## src/rtl/mmio_uart_pkg.sv

```systemverilog
// ---------------------------------------------------------------------------
// mmio_uart_pkg
// Shared types and constants for the memory-mapped UART transmitter.
//   - uart_state_e : transmit FSM states
//   - OFF_*        : register word offsets (addr[3:2]) inside the window
//   - STAT_*       : bit positions inside the STATUS register
//   - sat_level    : clamps a FIFO fill level to the 4-bit STATUS field
//   - even_parity  : XOR of a data byte, used as the optional parity bit
// ---------------------------------------------------------------------------
package mmio_uart_pkg;

    typedef enum logic [2:0] {
        IDLE   = 3'd0,
        START  = 3'd1,
        DATA   = 3'd2,
        PARITY = 3'd3,
        STOP   = 3'd4
    } uart_state_e;

    localparam logic [1:0] OFF_TXDATA  = 2'd0;
    localparam logic [1:0] OFF_STATUS  = 2'd1;
    localparam logic [1:0] OFF_BAUDDIV = 2'd2;

    localparam int STAT_FULL    = 0;
    localparam int STAT_EMPTY   = 1;
    localparam int STAT_BUSY    = 2;
    localparam int STAT_OVF     = 3;
    localparam int STAT_PAR     = 4;
    localparam int STAT_LVL_LSB = 8;
    localparam int STAT_LVL_MSB = 11;

    // Level field is only 4 bits wide; deeper FIFOs report 15 when fuller.
    function automatic logic [3:0] sat_level(input logic [31:0] lvl);
        return (lvl > 32'd15) ? 4'd15 : lvl[3:0];
    endfunction

    function automatic logic even_parity(input logic [7:0] d);
        return ^d;
    endfunction

endpackage

```

## src/rtl/mmio_uart_tx_fifo.sv

```systemverilog
// ---------------------------------------------------------------------------
// sync_fifo
// Single-clock FIFO with a fill counter.
//   clk, rst_n : clock, asynchronous active-low reset (flushes the FIFO)
//   push/wdata : write one entry; ignored when full
//   pop/rdata  : rdata always shows the head entry; pop ignored when empty
//   full/empty : status flags derived from the fill count
//   level      : number of stored entries, 0..DEPTH
// DEPTH must be a power of two so the pointers wrap naturally.
// ---------------------------------------------------------------------------
module sync_fifo #(
    parameter int WIDTH = 8,
    parameter int DEPTH = 8,
    localparam int PW   = $clog2(DEPTH),
    localparam int LW   = PW + 1
) (
    input  logic             clk,
    input  logic             rst_n,
    input  logic             push,
    input  logic             pop,
    input  logic [WIDTH-1:0] wdata,
    output logic [WIDTH-1:0] rdata,
    output logic             full,
    output logic             empty,
    output logic [LW-1:0]    level
);

    logic [WIDTH-1:0] r_mem [DEPTH];
    logic [PW-1:0]    r_wr_ptr;
    logic [PW-1:0]    r_rd_ptr;
    logic [LW-1:0]    r_count;
    logic             w_push_ok;
    logic             w_pop_ok;

    assign full      = (r_count == LW'(DEPTH));
    assign empty     = (r_count == LW'(0));
    assign level     = r_count;
    assign rdata     = r_mem[r_rd_ptr];
    // Full/empty are judged on the current count, so a push into a full
    // FIFO is dropped even when a pop happens on the same edge.
    assign w_push_ok = push & ~full;
    assign w_pop_ok  = pop & ~empty;

    // Pointer and fill-count bookkeeping.
    always_ff @(posedge clk or negedge rst_n) begin
        if (!rst_n) begin
            r_wr_ptr <= PW'(0);
            r_rd_ptr <= PW'(0);
            r_count  <= LW'(0);
        end else begin
            if (w_push_ok) begin
                r_wr_ptr <= r_wr_ptr + PW'(1);
            end
            if (w_pop_ok) begin
                r_rd_ptr <= r_rd_ptr + PW'(1);
            end
            case ({w_push_ok, w_pop_ok})
                2'b10:   r_count <= r_count + LW'(1);
                2'b01:   r_count <= r_count - LW'(1);
                default: r_count <= r_count;
            endcase
        end
    end

    // Storage array; contents are never read while empty, so no reset.
    always_ff @(posedge clk) begin
        if (w_push_ok) begin
            r_mem[r_wr_ptr] <= wdata;
        end
    end

endmodule

```

## src/rtl/mmio_uart_tx.sv

```systemverilog
// ---------------------------------------------------------------------------
// mmio_uart_tx
// Memory-mapped UART transmitter (8N1, LSB first) on the core data port.
// Register window (addr[31:4] == BASE_ADDR[31:4], word offset addr[3:2]):
//   0 TXDATA  : store pushes dataW[7:0] into the TX FIFO; reads 0
//   1 STATUS  : [0] full [1] empty [2] busy [3] overflow (sticky, store
//               with dataW[3]=1 clears) [4] parity present [11:8] level
//   2 BAUDDIV : clocks per bit, bits [15:0]; 0 behaves as 1
//   3         : reads 0, stores ignored
// Ports:
//   clk, rst_n    : clock, asynchronous active-low reset
//   addr, dataW   : byte address and store data from the core
//   funct3        : access size (unused, every store is taken as a word)
//   MemRW         : 1 = store this cycle
//   dataR         : combinational load data (0 outside the window)
//   tx            : registered UART line, idles high
//   irq           : registered, high while FIFO empty and FSM idle
// Build option: define MMIO_UART_PARITY_EN to add an even-parity bit
// between the last data bit and the stop bit.
// ---------------------------------------------------------------------------
module mmio_uart_tx
    import mmio_uart_pkg::*;
#(
    parameter logic [31:0] BASE_ADDR   = 32'h0001_0000,
    parameter int          DEPTH       = 8,
    parameter logic [15:0] DEFAULT_DIV = 16'd868
) (
    input  logic        clk,
    input  logic        rst_n,
    input  logic [31:0] addr,
    input  logic [31:0] dataW,
    input  logic [2:0]  funct3,
    input  logic        MemRW,
    output logic [31:0] dataR,
    output logic        tx,
    output logic        irq
);

    localparam int LW = $clog2(DEPTH) + 1;

    uart_state_e   r_state;
    logic [15:0]   r_cnt;
    logic [15:0]   r_baud;
    logic [7:0]    r_shift;
    logic [2:0]    r_bitn;
    logic          r_par;
    logic          r_tx;
    logic          r_irq;
    logic          r_ovf;

    logic          w_hit;
    logic [1:0]    w_off;
    logic          w_wr_tx;
    logic          w_wr_stat;
    logic          w_wr_baud;
    logic          w_push_ok;
    logic          w_pop;
    logic          w_full;
    logic          w_empty;
    logic [LW-1:0] w_level;
    logic [7:0]    w_rdata;
    logic [15:0]   w_div;
    logic [15:0]   w_reload;
    logic          w_par_present;
    logic          w_unused;

    assign w_hit     = (addr[31:4] == BASE_ADDR[31:4]);
    assign w_off     = addr[3:2];
    assign w_wr_tx   = w_hit & MemRW & (w_off == OFF_TXDATA);
    assign w_wr_stat = w_hit & MemRW & (w_off == OFF_STATUS);
    assign w_wr_baud = w_hit & MemRW & (w_off == OFF_BAUDDIV);
    assign w_push_ok = w_wr_tx & ~w_full;
    assign w_unused  = ^{funct3, addr[1:0], dataW[31:16]};

    // Bit timer reload always takes the live divider, so a BAUDDIV write
    // only takes effect at the next bit boundary.
    assign w_div    = (r_baud == 16'd0) ? 16'd1 : r_baud;
    assign w_reload = w_div - 16'd1;

    // Pop from IDLE, or on the final stop-bit edge for back-to-back frames.
    assign w_pop = ~w_empty & ((r_state == IDLE) |
                               ((r_state == STOP) & (r_cnt == 16'd0)));

`ifdef MMIO_UART_PARITY_EN
    assign w_par_present = 1'b1;
`else
    assign w_par_present = 1'b0;
`endif

    sync_fifo #(
        .WIDTH (8),
        .DEPTH (DEPTH)
    ) u_fifo (
        .clk   (clk),
        .rst_n (rst_n),
        .push  (w_wr_tx),
        .pop   (w_pop),
        .wdata (dataW[7:0]),
        .rdata (w_rdata),
        .full  (w_full),
        .empty (w_empty),
        .level (w_level)
    );

    // Sticky overflow flag and the baud divider register.
    always_ff @(posedge clk or negedge rst_n) begin
        if (!rst_n) begin
            r_ovf  <= 1'b0;
            r_baud <= DEFAULT_DIV;
        end else begin
            if (w_wr_tx && w_full) begin
                r_ovf <= 1'b1;
            end else if (w_wr_stat && dataW[STAT_OVF]) begin
                r_ovf <= 1'b0;
            end
            if (w_wr_baud) begin
                r_baud <= dataW[15:0];
            end
        end
    end

    // Transmit FSM; tx and irq are registered alongside the state so they
    // always describe the state being entered.
    always_ff @(posedge clk or negedge rst_n) begin
        if (!rst_n) begin
            r_state <= IDLE;
            r_cnt   <= 16'd0;
            r_shift <= 8'd0;
            r_bitn  <= 3'd0;
            r_par   <= 1'b0;
            r_tx    <= 1'b1;
            r_irq   <= 1'b1;
        end else begin
            case (r_state)
                IDLE: begin
                    if (w_pop) begin
                        r_state <= START;
                        r_tx    <= 1'b0;
                        r_cnt   <= w_reload;
                        r_shift <= w_rdata;
                        r_par   <= even_parity(w_rdata);
                        r_irq   <= 1'b0;
                    end else begin
                        r_tx  <= 1'b1;
                        // A byte landing in the empty FIFO this edge means
                        // the block is no longer done.
                        r_irq <= ~w_push_ok;
                    end
                end
                START: begin
                    r_irq <= 1'b0;
                    if (r_cnt == 16'd0) begin
                        r_state <= DATA;
                        r_tx    <= r_shift[0];
                        r_bitn  <= 3'd0;
                        r_cnt   <= w_reload;
                    end else begin
                        r_cnt <= r_cnt - 16'd1;
                    end
                end
                DATA: begin
                    r_irq <= 1'b0;
                    if (r_cnt == 16'd0) begin
                        r_cnt <= w_reload;
                        if (r_bitn == 3'd7) begin
`ifdef MMIO_UART_PARITY_EN
                            r_state <= PARITY;
                            r_tx    <= r_par;
`else
                            r_state <= STOP;
                            r_tx    <= 1'b1;
`endif
                        end else begin
                            r_shift <= {1'b0, r_shift[7:1]};
                            r_tx    <= r_shift[1];
                            r_bitn  <= r_bitn + 3'd1;
                        end
                    end else begin
                        r_cnt <= r_cnt - 16'd1;
                    end
                end
                PARITY: begin
                    r_irq <= 1'b0;
                    if (r_cnt == 16'd0) begin
                        r_state <= STOP;
                        r_tx    <= 1'b1;
                        r_cnt   <= w_reload;
                    end else begin
                        r_cnt <= r_cnt - 16'd1;
                    end
                end
                STOP: begin
                    if (r_cnt == 16'd0) begin
                        if (w_pop) begin
                            r_state <= START;
                            r_tx    <= 1'b0;
                            r_cnt   <= w_reload;
                            r_shift <= w_rdata;
                            r_par   <= even_parity(w_rdata);
                            r_irq   <= 1'b0;
                        end else begin
                            r_state <= IDLE;
                            r_tx    <= 1'b1;
                            r_irq   <= ~w_push_ok;
                        end
                    end else begin
                        r_cnt <= r_cnt - 16'd1;
                        r_irq <= 1'b0;
                    end
                end
                default: begin
                    r_state <= IDLE;
                    r_tx    <= 1'b1;
                    r_irq   <= 1'b1;
                end
            endcase
        end
    end

    assign tx  = r_tx;
    assign irq = r_irq;

    // Load data mux; TXDATA and offset 3 read as zero.
    always_comb begin
        dataR = 32'd0;
        if (w_hit) begin
            case (w_off)
                OFF_STATUS: begin
                    dataR[STAT_FULL]  = w_full;
                    dataR[STAT_EMPTY] = w_empty;
                    dataR[STAT_BUSY]  = (r_state != IDLE);
                    dataR[STAT_OVF]   = r_ovf;
                    dataR[STAT_PAR]   = w_par_present;
                    dataR[STAT_LVL_MSB:STAT_LVL_LSB] = sat_level(32'(w_level));
                end
                OFF_BAUDDIV: dataR = {16'd0, r_baud};
                default:     dataR = 32'd0;
            endcase
        end else begin
            dataR = 32'd0;
        end
    end

endmodule
```

## config.mk

```make
export PLATFORM = asap7
export DESIGN_NAME = mmio_uart_tx
export DESIGN_NICKNAME = d
export VERILOG_FILES = /design/src/rtl/mmio_uart_pkg.sv /design/src/rtl/mmio_uart_tx_fifo.sv /design/src/rtl/mmio_uart_tx.sv
export SDC_FILE = /design/constraint.sdc
export NUM_CORES = 1
export LEC_CHECK = 0
export BUFFER_PORTS_ARGS = -buffer_cell BUFx4_ASAP7_75t_R
export CAP_MARGIN = 40
export CORE_MARGIN = 0.75
export CORE_UTILIZATION = 64
export CORNER = WC
export CTS_CLUSTER_DIAMETER = 25
export CTS_CLUSTER_SIZE = 30
export DETAILED_ROUTE_END_ITERATION = 16
export HOLD_SLACK_MARGIN = 3.0
export PLACE_DENSITY = 0.88
export REMOVE_ABC_BUFFERS = 1
export SKIP_LAST_GASP = 1
export SYNTH_ARGS = -nofsm -noshare
export SYNTH_HDL_FRONTEND = slang
export SYNTH_SLANG_ARGS = --single-unit
```

## constraint.sdc

```tcl
# times in ps, capacitances in fF
create_clock -name clk -period 1165 [get_ports clk]
set_clock_uncertainty 5 [all_clocks]
set_input_delay 58.25 -clock clk [delete_from_list [all_inputs] [get_ports clk]]
set_output_delay 58.25 -clock clk [all_outputs]
set_load 1 [all_outputs]
```

==> key figures, run 1 <==
Status
  • Status: finished clean

Floorplanning
  • Core Rows: 48
  • IO Pins: 104
  • Initial core utilization: 65.4%
  • Die X: 14.7 microns
  • Die H: 14.7 microns
  • Die area: 217 sq um
  • CORE AREA: 171 sq um

Timing
  • Worst-Margin Slew: 245 ps
  • Final Cycle Share: 64.3%
  • Max Slew Vio Count: 0
  • Setup_tns: 0 ps
  • Final min period: 749 ps
  • Final hold violations: 0
  • Setup violations, final: 0
  • Max-slew headroom: 23.5%
  • Maximum clock rate: 1340 MHz
  • Unrepaired setup endpoints after global routing: false

Yosys
  • Seq/Total Area, Yosys: 36.6%
  • Asr flop ratio synth: 48.0%
  • Leading post-synthesis cells by cell area: DFFASRHQNx1 (20%), DFFHQNx1 (17%), NAND2x1 (8.7%)
  • Synth Register Bits: 123
  • Top cell type's share of synthesized area: 19.9%
  • Mapped Area: 112 sq um
  • Count leader, synth: NAND2x1
  • Yosys warning total: 1
  • Post-synth top area cell: DFFASRHQNx1
  • Commonest cells in the netlist: NAND2x1 (112), INVx1 (79), OA21x2 (77)
  • Synth unique cells: 39
  • Synth Flop Type: DFFHQNx1
  • Synth Area per Inst: 0.130 sq um
  • Post-Synthesis Cells: 865

Critical path
  • Reg-to-Reg Start: r_cnt[0]
  • Crit-path max FO: 22
  • WP data required: 1250 ps
  • Critical path startpoint category: flop
  • Critical Path Start: r_cnt[0]
  • Crit path DAT: 834 ps
  • Critical Setup Path Class: flop to flop
  • CP endpoint kind: flop

Route
  • TritonRoute pass-1 iters: 4
  • Via/cell ratio: 7.56
  • Starting DRT DRC Count: 251
  • Detailed Route WL: 2.17 mm
  • Vias: 8157
  • DRC viols: 0
  • Detail Route Antenna Nets: 0
  • M3 WL post-DR: 1.10 mm
  • M2 wire length: 753 microns
  • M4 WL: 263 microns
  • Drt wl/cell: 2.01 microns

Final layout
  • Area grow syn2layout: 12.0%
  • Final Non-Filler Cells: 1079
  • Share of cells above drive strength 1: 33.1%
  • Final Cell Area: 126 sq um
  • Antenna diodes: 0
  • Nets: 1041
  • Util after Layout: 73.3%

GRT
  • Vias in the first global route: 7389
  • GRT Residual Overflow: 0
  • GRT Util Overall: 12.7%
  • Largest net degree at the start of global routing: 68
  • Global-route wire length before repair: 3.53 mm

Hold path
  • Hold path start: addr[3]
  • Worst hold path class: input port to flop

Pwr
  • Peak VDD IR: 1.04 mV
  • Static Leakage: 1680 nW
  • Pwr dens: 1790 nW/um^2

Placement
  • Placed Area: 117 sq um
  • Placer congestion estimate: 0.562
  • Detailed placer's ending HPWL: 1.42 mm
  • Dpl cells: 1021
  • Port buffer count: 66

CTS
  • Clock sinks: 123
  • H-tree depth: 4
  • Clock transition at path regs: 22 ps
  • Root Buffer: BUFx4
  • Worst skew pair latency: 124 ps
  • Num CTS Buffers: 17
  • CTS tree: done
  • Clock Path Buffers: 2
  • Setup Buffers After CTS: 0

Run
  • Max-Cap Viols: 0
[registers in the layout, indices dropped and copies added, names as in the netlist, 3 cells and up]
register and cells:
r_baud 16, r_bitn 3, r_cnt 16, r_shift 8, r_state 3, u_fifo.level 4, u_fifo.r_mem 64, u_fifo.r_rd_ptr 3
u_fifo.r_wr_ptr 3
[routing by layer]
layer	up-vias	GRT usage [%]	part of all wire, %
M6	0	0	0
M3	614	25.8	51
M1	3079	-	-
M7	-	0	0
M4	78	2.94	12
M2	4386	30.5	35
M5	0	2.74	2.2
[cell families (layout without fill, tap and decap cells)]
family          after synthesis  in the layout  synth area share (%)
buf+inv                     161            206                  10.3
flops                       123            123                  36.6
other cells                   2             75                0.0780
simple gates                295            295                  23.8
fa+ha+maj                     1              1                 0.182
xor+xnor                     27             27                  3.86
compound gates              256            256                  25.1
[stage by stage]
| stage | power (mW) | hold slack (ps) | setup WS (ps) |
|---|---|---|---|
| 2_1_floorplan | 0.0937 | 10.4 | 454 |
| 3_3_place_gp | 0.0991 | 76.7 | 443 |
| 3_5_place_dp | 0.0992 | 77.8 | 436 |
| 4_1_cts | 0.225 | 4.17 | 430 |
| 5_1_grt | 0.230 | 4.02 | 403 |
| 6_report | 0.225 | 9.24 | 416 |
[worst max-delay path, cell delays in order (launching register included)]
cell         delay, ps
DFFASRHQNx1        120
AND5x1             109
AND5x1             143
OA21x2             125
AND2x2              61
FAx1                37
OR3x1               55
NAND2x1             20
XNOR2x2             35
[final timing paths]
kind,endpoint,slack [ps],cells past startpoint
worst min-delay path,r_ovf,9,4
worst min register to register,r_shift[6],78,1
worst max-delay path,u_fifo.level[2],416,8
min in group asynchronous,r_baud[10],25,3
max in group asynchronous,tx,1007,3
worst max register to register,u_fifo.level[2],416,8
[power by group]
group | total, mW | switching, mW | internal [mW]
sequential | 0.0880 | 0.0000000222 | 0.0876
clock | 0.127 | 0.0435 | 0.0838
combinational | 0.00999 | 0.00452 | 0.00430
total | 0.225 | 0.0481 | 0.176
[layout by cell type (no fill, tap or decap), types with 8 or more instances in the layout]
cell type / n
BUFx2: 30
AND3x1: 23
NAND2x1: 112
AO21x1: 65
AND4x1: 15
DFFHQNx1: 64
TIELOx1: 16
NOR2x1: 52
OAI21x1: 13
AND2x2: 23
AND5x1: 8
DFFASRHQNx1: 59
AOI21x1: 18
OR3x1: 33
OR4x1: 12
OR2x2: 10
BUFx10: 18
OA22x2: 8
XNOR2x2: 22
BUFx4: 67
INVx1: 79
OA211x2: 47
TIEHIx1: 59
OA21x2: 77
[cell type report]
cell class                      count  area, sq um
Multi-Input combinational cell    579         59.5
Fill cell                         821         45.8
Sequential cell                   123         41.0
Timing Repair Buffer               95         8.89
Clock buffer                       25         5.67
Inverter                           79         3.46
Tie cell                           75         3.28
Tap cell                           96         2.80
Clock inverter                      7         1.08
[what timing repair did]
action,4_1_cts,5_1_grt
resized for setup,0,0
hold endpoints to repair,132,9
hold buffers,25,1
(Power assumes the default switching activity.)
==> run 2, diff against run 1 <==
CORE_UTILIZATION = 54   (was 64)
PLACE_DENSITY = 0.79   (was 0.88)
clock period = 660 ps   (was 1165 ps; I/O delays follow)
==> run 2 against run 1 <==
Net effect: core utilization decreased by 10 points; register-to-register slack got worse by 340 ps; global-route usage shrank 1.9 points.
==> key figures, run 2 (synthesis results as in run 1) <==
Timing
  • Max Slew Vio Count: 0 (unchanged)
  • Fin worst setup slack: 72.0 ps (was 416 ps)
  • Maximum clock rate: 1700 MHz (was 1340 MHz)
  • Final Cycle Share: 89.1% (was 64.3%)
  • Max-slew headroom: 32.0% (was 23.5%)
  • Setup_tns: 0 ps (unchanged)
  • Worst-Margin Slew: 218 ps (was 245 ps)
  • Final min period: 588 ps (was 749 ps)
  • Setup violations, final: 0 (unchanged)
  • Final hold violations: 0 (unchanged)
  • Unrepaired setup endpoints after global routing: false (unchanged)

CTS
  • Root Buffer: BUFx4 (unchanged)
  • Num CTS Buffers: 17 (unchanged)
  • Setup Buffers After CTS: 0 (unchanged)
  • Clock transition at path regs: 24 ps (was 22 ps)
  • CTS tree: done (unchanged)
  • H-tree depth: 4 (unchanged)
  • Clock Path Buffers: 2 (unchanged)
  • Worst skew pair latency: 126 ps (was 124 ps)
  • Clock sinks: 123 (unchanged)

Final layout
  • Share of cells above drive strength 1: 36.4% (was 33.1%)
  • Area grow syn2layout: 15.5% (was 12.0%)
  • Most frequent cells in the layout: NAND2x1 (112), INVx1 (79), OA21x2 (77), BUFx2 (75), BUFx4 (67) (was NAND2x1 (112), INVx1 (79), OA21x2 (77), BUFx4 (67), AO21x1 (65))
  • Reg with most FFs: u_fifo.r_mem (unchanged)
  • Reg area: 41.0 sq um (unchanged)
  • Fill cells: 1059 (was 821)
  • Antenna diodes: 0 (unchanged)
  • Most common cell after layout, fill and taps aside: NAND2x1 (unchanged)
  • Final Cell Area: 130 sq um (was 126 sq um)
  • Area occupied by multi-input gates: 59.5 sq um (unchanged)
  • Max FFs per register: 64 (unchanged)
  • Nets: 1092 (was 1041)
  • Largest registers: u_fifo.r_mem: 64 flops, r_baud: 16 flops, r_cnt: 16 flops (unchanged)

GRT
  • Vias in the first global route: 7444 (was 7389)
  • Largest net degree at the start of global routing: 47 (was 68)
  • GRT Residual Overflow: 0 (unchanged)
  • Global-route wire length before repair: 3.51 mm (was 3.53 mm)
  • GRT Util Overall: 10.8% (was 12.7%)

Floorplanning
  • Die area: 253 sq um (was 217 sq um)
  • Initial core utilization: 54.6% (was 65.4%)
  • IO Pins: 104 (unchanged)
  • Die X: 15.9 microns (was 14.7 microns)
  • CORE AREA: 206 sq um (was 171 sq um)
  • Die H: 15.9 microns (was 14.7 microns)
  • Core Rows: 53 (was 48)

Pwr
  • Power, Total: 368 uW (was 225 uW)
  • Peak VDD IR: 1.61 mV (was 1.04 mV)
  • Pwr dens: 2840 nW/um^2 (was 1790 nW/um^2)
  • Static Leakage: 1760 nW (was 1680 nW)

Placement
  • Port buffer count: 66 (unchanged)
  • Detailed placer's ending HPWL: 1.49 mm (was 1.42 mm)
  • Placer congestion estimate: 0.561 (was 0.562)
  • Placed Area: 120 sq um (was 117 sq um)
  • Pre-CTS setup slack: 64.1 ps (was 436 ps)

Route
  • Via/cell ratio: 7.21 (was 7.56)
  • Vias: 8220 (was 8157)
  • DRC viols: 0 (unchanged)
  • Detail Route Antenna Nets: 0 (unchanged)
  • Detailed Route WL: 2.17 mm (about the same)
  • M2 wire length: 825 microns (was 753 microns)
  • Drt wl/cell: 1.90 microns (was 2.01 microns)
  • M4 WL: 200 microns (was 263 microns)
  • M3 WL post-DR: 1.10 mm (about the same)
  • Starting DRT DRC Count: 189 (was 251)
  • TritonRoute pass-1 iters: 4 (unchanged)

Critical path
  • CP endpoint kind: flop (unchanged)
  • Crit-path max FO: 14 (was 22)
  • Critical path startpoint category: flop (unchanged)
  • Critical Setup Path Class: flop to flop (unchanged)
  • Reg2reg path depth: 8 (unchanged)
  • WP data required: 748 ps (was 1250 ps)
  • Crit path DAT: 676 ps (was 834 ps)
  • Reg2reg setup slack: 72 ps (was 416 ps)

Hold path
  • Worst hold path class: input port to flop (unchanged)
  • Hold depth: 4 (unchanged)

Run
  • Max-Cap Viols: 0 (unchanged)

Status
  • Status: finished clean (unchanged)
run 2: routing by layer:
| metal | vias to the layer above | GRT usage, % | share of wire [%] |
|---|---|---|---|
| M1 | 3181 | - | - |
| M2 | 4487 | 25.7 | 38 |
| M3 | 486 | 21.8 | 51 |
| M4 | 66 | 2.72 | 9.2 |
| M5 | 0 | 2.55 | 2.2 |
| M6 | 0 | 0 | 0 |
| M7 | - | 0 | 0 |
run 2: layout make-up:
class,instances,area share [%]
Tie cell,75,2.53
Sequential cell,123,31.7
Tap cell,106,2.38
Multi-Input combinational cell,579,45.9
Clock buffer,19,3.03
Timing Repair Buffer,146,9.93
Inverter,79,2.67
Clock inverter,13,1.91
run 2: final timing paths:
check	start	to
max	r_cnt[9]	u_fifo.level[3]
min	addr[2]	r_ovf
max reg2reg	r_cnt[9]	u_fifo.level[3]
min reg2reg	r_shift[3]	r_shift[3]
max in group asynchronous	rst_n	tx
min in group asynchronous	rst_n	u_fifo.level[3]
run 2: critical path, cell delays in order, from the launching register on:
cell and delay (ps):
DFFASRHQNx1 117, AND5x1 79, AND5x1 79, OA21x2 73, BUFx5 67, OR5x1 41, INVx1 13, AO21x1 34
XNOR2x2 43
run 2: what timing repair did:
| item | CTS | global route |
|---|---|---|
| setup endpoints to repair | 0 | 0 |
| endpoints found under the hold margin | 127 | 0 |
| hold buffers | 47 | 0 |
run 2: where the power goes:
group          switching, mW  leakage [nW]  total [mW]  internal [mW]
clock network         0.0862           108       0.196          0.109
registers       0.0000000412           376       0.155          0.154
logic                0.00817          1270      0.0179        0.00848
run 2: through the flow:
| stage | cells | utilization (%) | hold slack [ps] |
|---|---|---|---|
| 3_5_place_dp | 1061 | 58.2 | 73.2 |
| 3_3_place_gp | 1061 | 58.2 | 73.0 |
| 5_1_grt | 1140 | 63.1 | 7.34 |
| 6_report | 1140 | 63.1 | 10.9 |
| 4_1_cts | 1140 | 63.1 | 8.07 |
| 2_1_floorplan | 856 | - | -14.8 |
==> run 3, diff against run 2 <==
CORE_UTILIZATION = 53   (was 54)
GPL_TIMING_DRIVEN = 0   (was default)
PLACE_DENSITY = 0.78   (was 0.79)
==> run 3 against run 2 <==
Net effect: die area increased by 1.7%; final cell count decreased by 0.88%; sequential cell count unchanged; non-clock buffer count decreased by 11; core utilization decreased by 0.079 points; clock power increased by 8%.
==> key figures, run 3 (synthesis results as in run 1) <==
Status
  • Status: finished clean (unchanged)

Critical path
  • Most frequent CP cell: AND5x2 (was AND5x1)
  • WP data required: 747 ps (was 748 ps)
  • Critical Setup Path Class: flop to flop (unchanged)
  • Critical path startpoint category: flop (unchanged)
  • Crit path cell chain: AND5x2 -> AND5x2 -> OA21x2 -> AND2x2 -> FAx1 -> OR3x1 -> NAND2x1 -> XNOR2x2 (was AND5x1 -> AND5x1 -> OA21x2 -> BUFx5 -> OR5x1 -> INVx1 -> AO21x1 -> XNOR2x2)
  • Crit path DAT: 733 ps (was 676 ps)
  • CP endpoint kind: flop (unchanged)
  • Critical path's slowest cell: DFFASRHQNx1 (unchanged)
  • Max incr delay on CP: 124 ps (was 117 ps)
  • Crit-path max FO: 14 (unchanged)

Timing
  • Setup violations, final: 0 (unchanged)
  • Maximum clock rate: 1550 MHz (was 1700 MHz)
  • Worst-Margin Slew: 236 ps (was 218 ps)
  • Fin worst setup slack: 14.8 ps (was 72.0 ps)
  • Final min period: 645 ps (was 588 ps)
  • Final hold violations: 0 (unchanged)
  • Final Cycle Share: 97.8% (was 89.1%)
  • Max-slew headroom: 26.4% (was 32.0%)
  • Unrepaired setup endpoints after global routing: false (unchanged)
  • Max Slew Vio Count: 0 (unchanged)

Final layout
  • Largest registers: u_fifo.r_mem: 64 flops, r_baud: 16 flops, r_cnt: 16 flops (unchanged)
  • Most frequent cells in the layout: NAND2x1 (111), INVx1 (78), OA21x2 (78), BUFx4 (67), AO21x1 (65) (was NAND2x1 (112), INVx1 (79), OA21x2 (77), BUFx2 (75), BUFx4 (67))
  • Reg with most FFs: u_fifo.r_mem (unchanged)
  • Share of cells above drive strength 1: 36.1% (was 36.4%)
  • Fill cells: 1051 (was 1059)
  • Area grow syn2layout: 16.7% (was 15.5%)
  • Nets: 1082 (was 1092)
  • Most common cell after layout, fill and taps aside: NAND2x1 (unchanged)
  • Util after Layout: 63.0% (was 63.1%)
  • Area occupied by multi-input gates: 60.0 sq um (was 59.5 sq um)
  • Max FFs per register: 64 (unchanged)
  • Reg area: 41.0 sq um (unchanged)
  • Antenna diodes: 0 (unchanged)

Route
  • Detail Route Antenna Nets: 0 (unchanged)
  • Via/cell ratio: 7.42 (was 7.21)
  • TritonRoute pass-1 iters: 5 (was 4)
  • Vias: 8383 (was 8220)
  • Starting DRT DRC Count: 169 (was 189)
  • DRC viols: 0 (unchanged)
  • Drt wl/cell: 1.97 microns (was 1.90 microns)
  • Detailed Route WL: 2.23 mm (was 2.17 mm)

Placement
  • Port buffer count: 66 (unchanged)
  • Pre-CTS setup slack: -78.6 ps (was 64.1 ps)
  • Placer congestion estimate: 0.558 (was 0.561)
  • Detailed placer's ending HPWL: 1.47 mm (was 1.49 mm)

GRT
  • GRT Util Overall: 10.5% (was 10.8%)
  • Vias in the first global route: 7540 (was 7444)
  • Global-route wire length before repair: 3.58 mm (was 3.51 mm)
  • Largest net degree at the start of global routing: 53 (was 47)
  • GRT Residual Overflow: 0 (unchanged)

CTS
  • CTS tree: done (unchanged)
  • Root Buffer: BUFx4 (unchanged)
  • Clock sinks: 123 (unchanged)
  • Clock Path Buffers: 2 (unchanged)
  • Clock transition at path regs: 26 ps (was 24 ps)
  • Worst skew pair latency: 127 ps (was 126 ps)
  • Num CTS Buffers: 17 (unchanged)
  • H-tree depth: 4 (unchanged)

Hold path
  • Worst hold path class: input port to flop (unchanged)

Floorplanning
  • Die H: 16.0 microns (was 15.9 microns)
  • Core Rows: 53 (unchanged)
  • CORE AREA: 208 sq um (was 206 sq um)
  • Initial core utilization: 54.0% (was 54.6%)
  • Die area: 258 sq um (was 253 sq um)
  • Die X: 16.0 microns (was 15.9 microns)
  • IO Pins: 104 (unchanged)

Pwr
  • Static Leakage: 1780 nW (was 1760 nW)
  • Pwr dens: 2930 nW/um^2 (was 2840 nW/um^2)
  • Peak VDD IR: 1.94 mV (was 1.61 mV)

Run
  • Max-Cap Viols: 0 (unchanged)
==> run 3: cell count changes in the layout (fill, tap and decap cells not counted), moves of 2 or more <==
cell / change
INVx6: +2
CKINVDCx8: +2
AND5x2: +2
AND5x1: -2
BUFx2: -18
CKINVDCx5p33: +2
INVx5: -5
BUFx6f: +9
==> run 3: worst paths after layout <==
| check | endpoint | cells after the start | start | slack [ps] |
|---|---|---|---|---|
| worst max-delay path | u_fifo.level[2] | 8 | r_cnt[0] | 15 |
| worst min-delay path | r_ovf | 4 | MemRW | 8 |
| worst max register to register | u_fifo.level[2] | 8 | r_cnt[0] | 15 |
| worst min register to register | r_shift[6] | 1 | r_shift[6] | 78 |
| max in group asynchronous | tx | 5 | rst_n | 571 |
| min in group asynchronous | u_fifo.level[0] | 5 | rst_n | 13 |
==> run 3: report_power, final <==
group / internal [mW] / switching (mW)
Clock: 0.120 / 0.0909
Combinational: 0.00860 / 0.00836
Sequential: 0.154 / 0.0000000444
Total: 0.283 / 0.0993
==> run 3: critical path, delay by kind of cell, from the launching register on <==
family	cells	cell delay (ps)
xor+xnor	1	35
fa+ha+maj	1	37
simple gates	5	319
flops	1	124
compound gates	1	85
==> run 3: per-layer routing <==
| metal | vias to the layer above | GRT usage (%) | routed length (microns) |
|---|---|---|---|
| M1 | 3163 | - | - |
| M2 | 4636 | 24.7 | 844 |
| M7 | - | 0 | 0 |
| M6 | 0 | 0 | 0 |
| M5 | 0 | 1.94 | 41 |
| M3 | 523 | 21.9 | 1120 |
| M4 | 61 | 2.56 | 217 |
==> run 3: stage by stage <==
| step | hold slack, ps | area [sq um] | std cells | power, mW | setup TNS [ps] |
|---|---|---|---|---|---|
| 2_1_floorplan | -14.8 | 107 | 856 | 0.164 | -349 |
| 3_3_place_gp | 76.7 | 117 | 1028 | 0.174 | -1243 |
| 3_5_place_dp | 78.1 | 119 | 1038 | 0.174 | -705 |
| 4_1_cts | 5.37 | 130 | 1122 | 0.385 | -6.01 |
| 5_1_grt | 4.22 | 131 | 1130 | 0.392 | 0 |
| 6_report | 8.43 | 131 | 1130 | 0.384 | 0 |
==> run 3: timing repair <==
action,CTS,global route
hold buffers,50,1
setup buffers,1,7
setup endpoints to repair,19,7
hold endpoints to repair,140,1
cloned,1,0
==> run 3: cell type report <==
type,count,area share (%)
Multi-Input combinational cell,580,45.8
Clock inverter,13,2.39
Timing Repair Buffer,135,9.68
Inverter,79,2.65
Tap cell,106,2.36
Sequential cell,123,31.3
Clock buffer,19,3.24
Tie cell,75,2.51
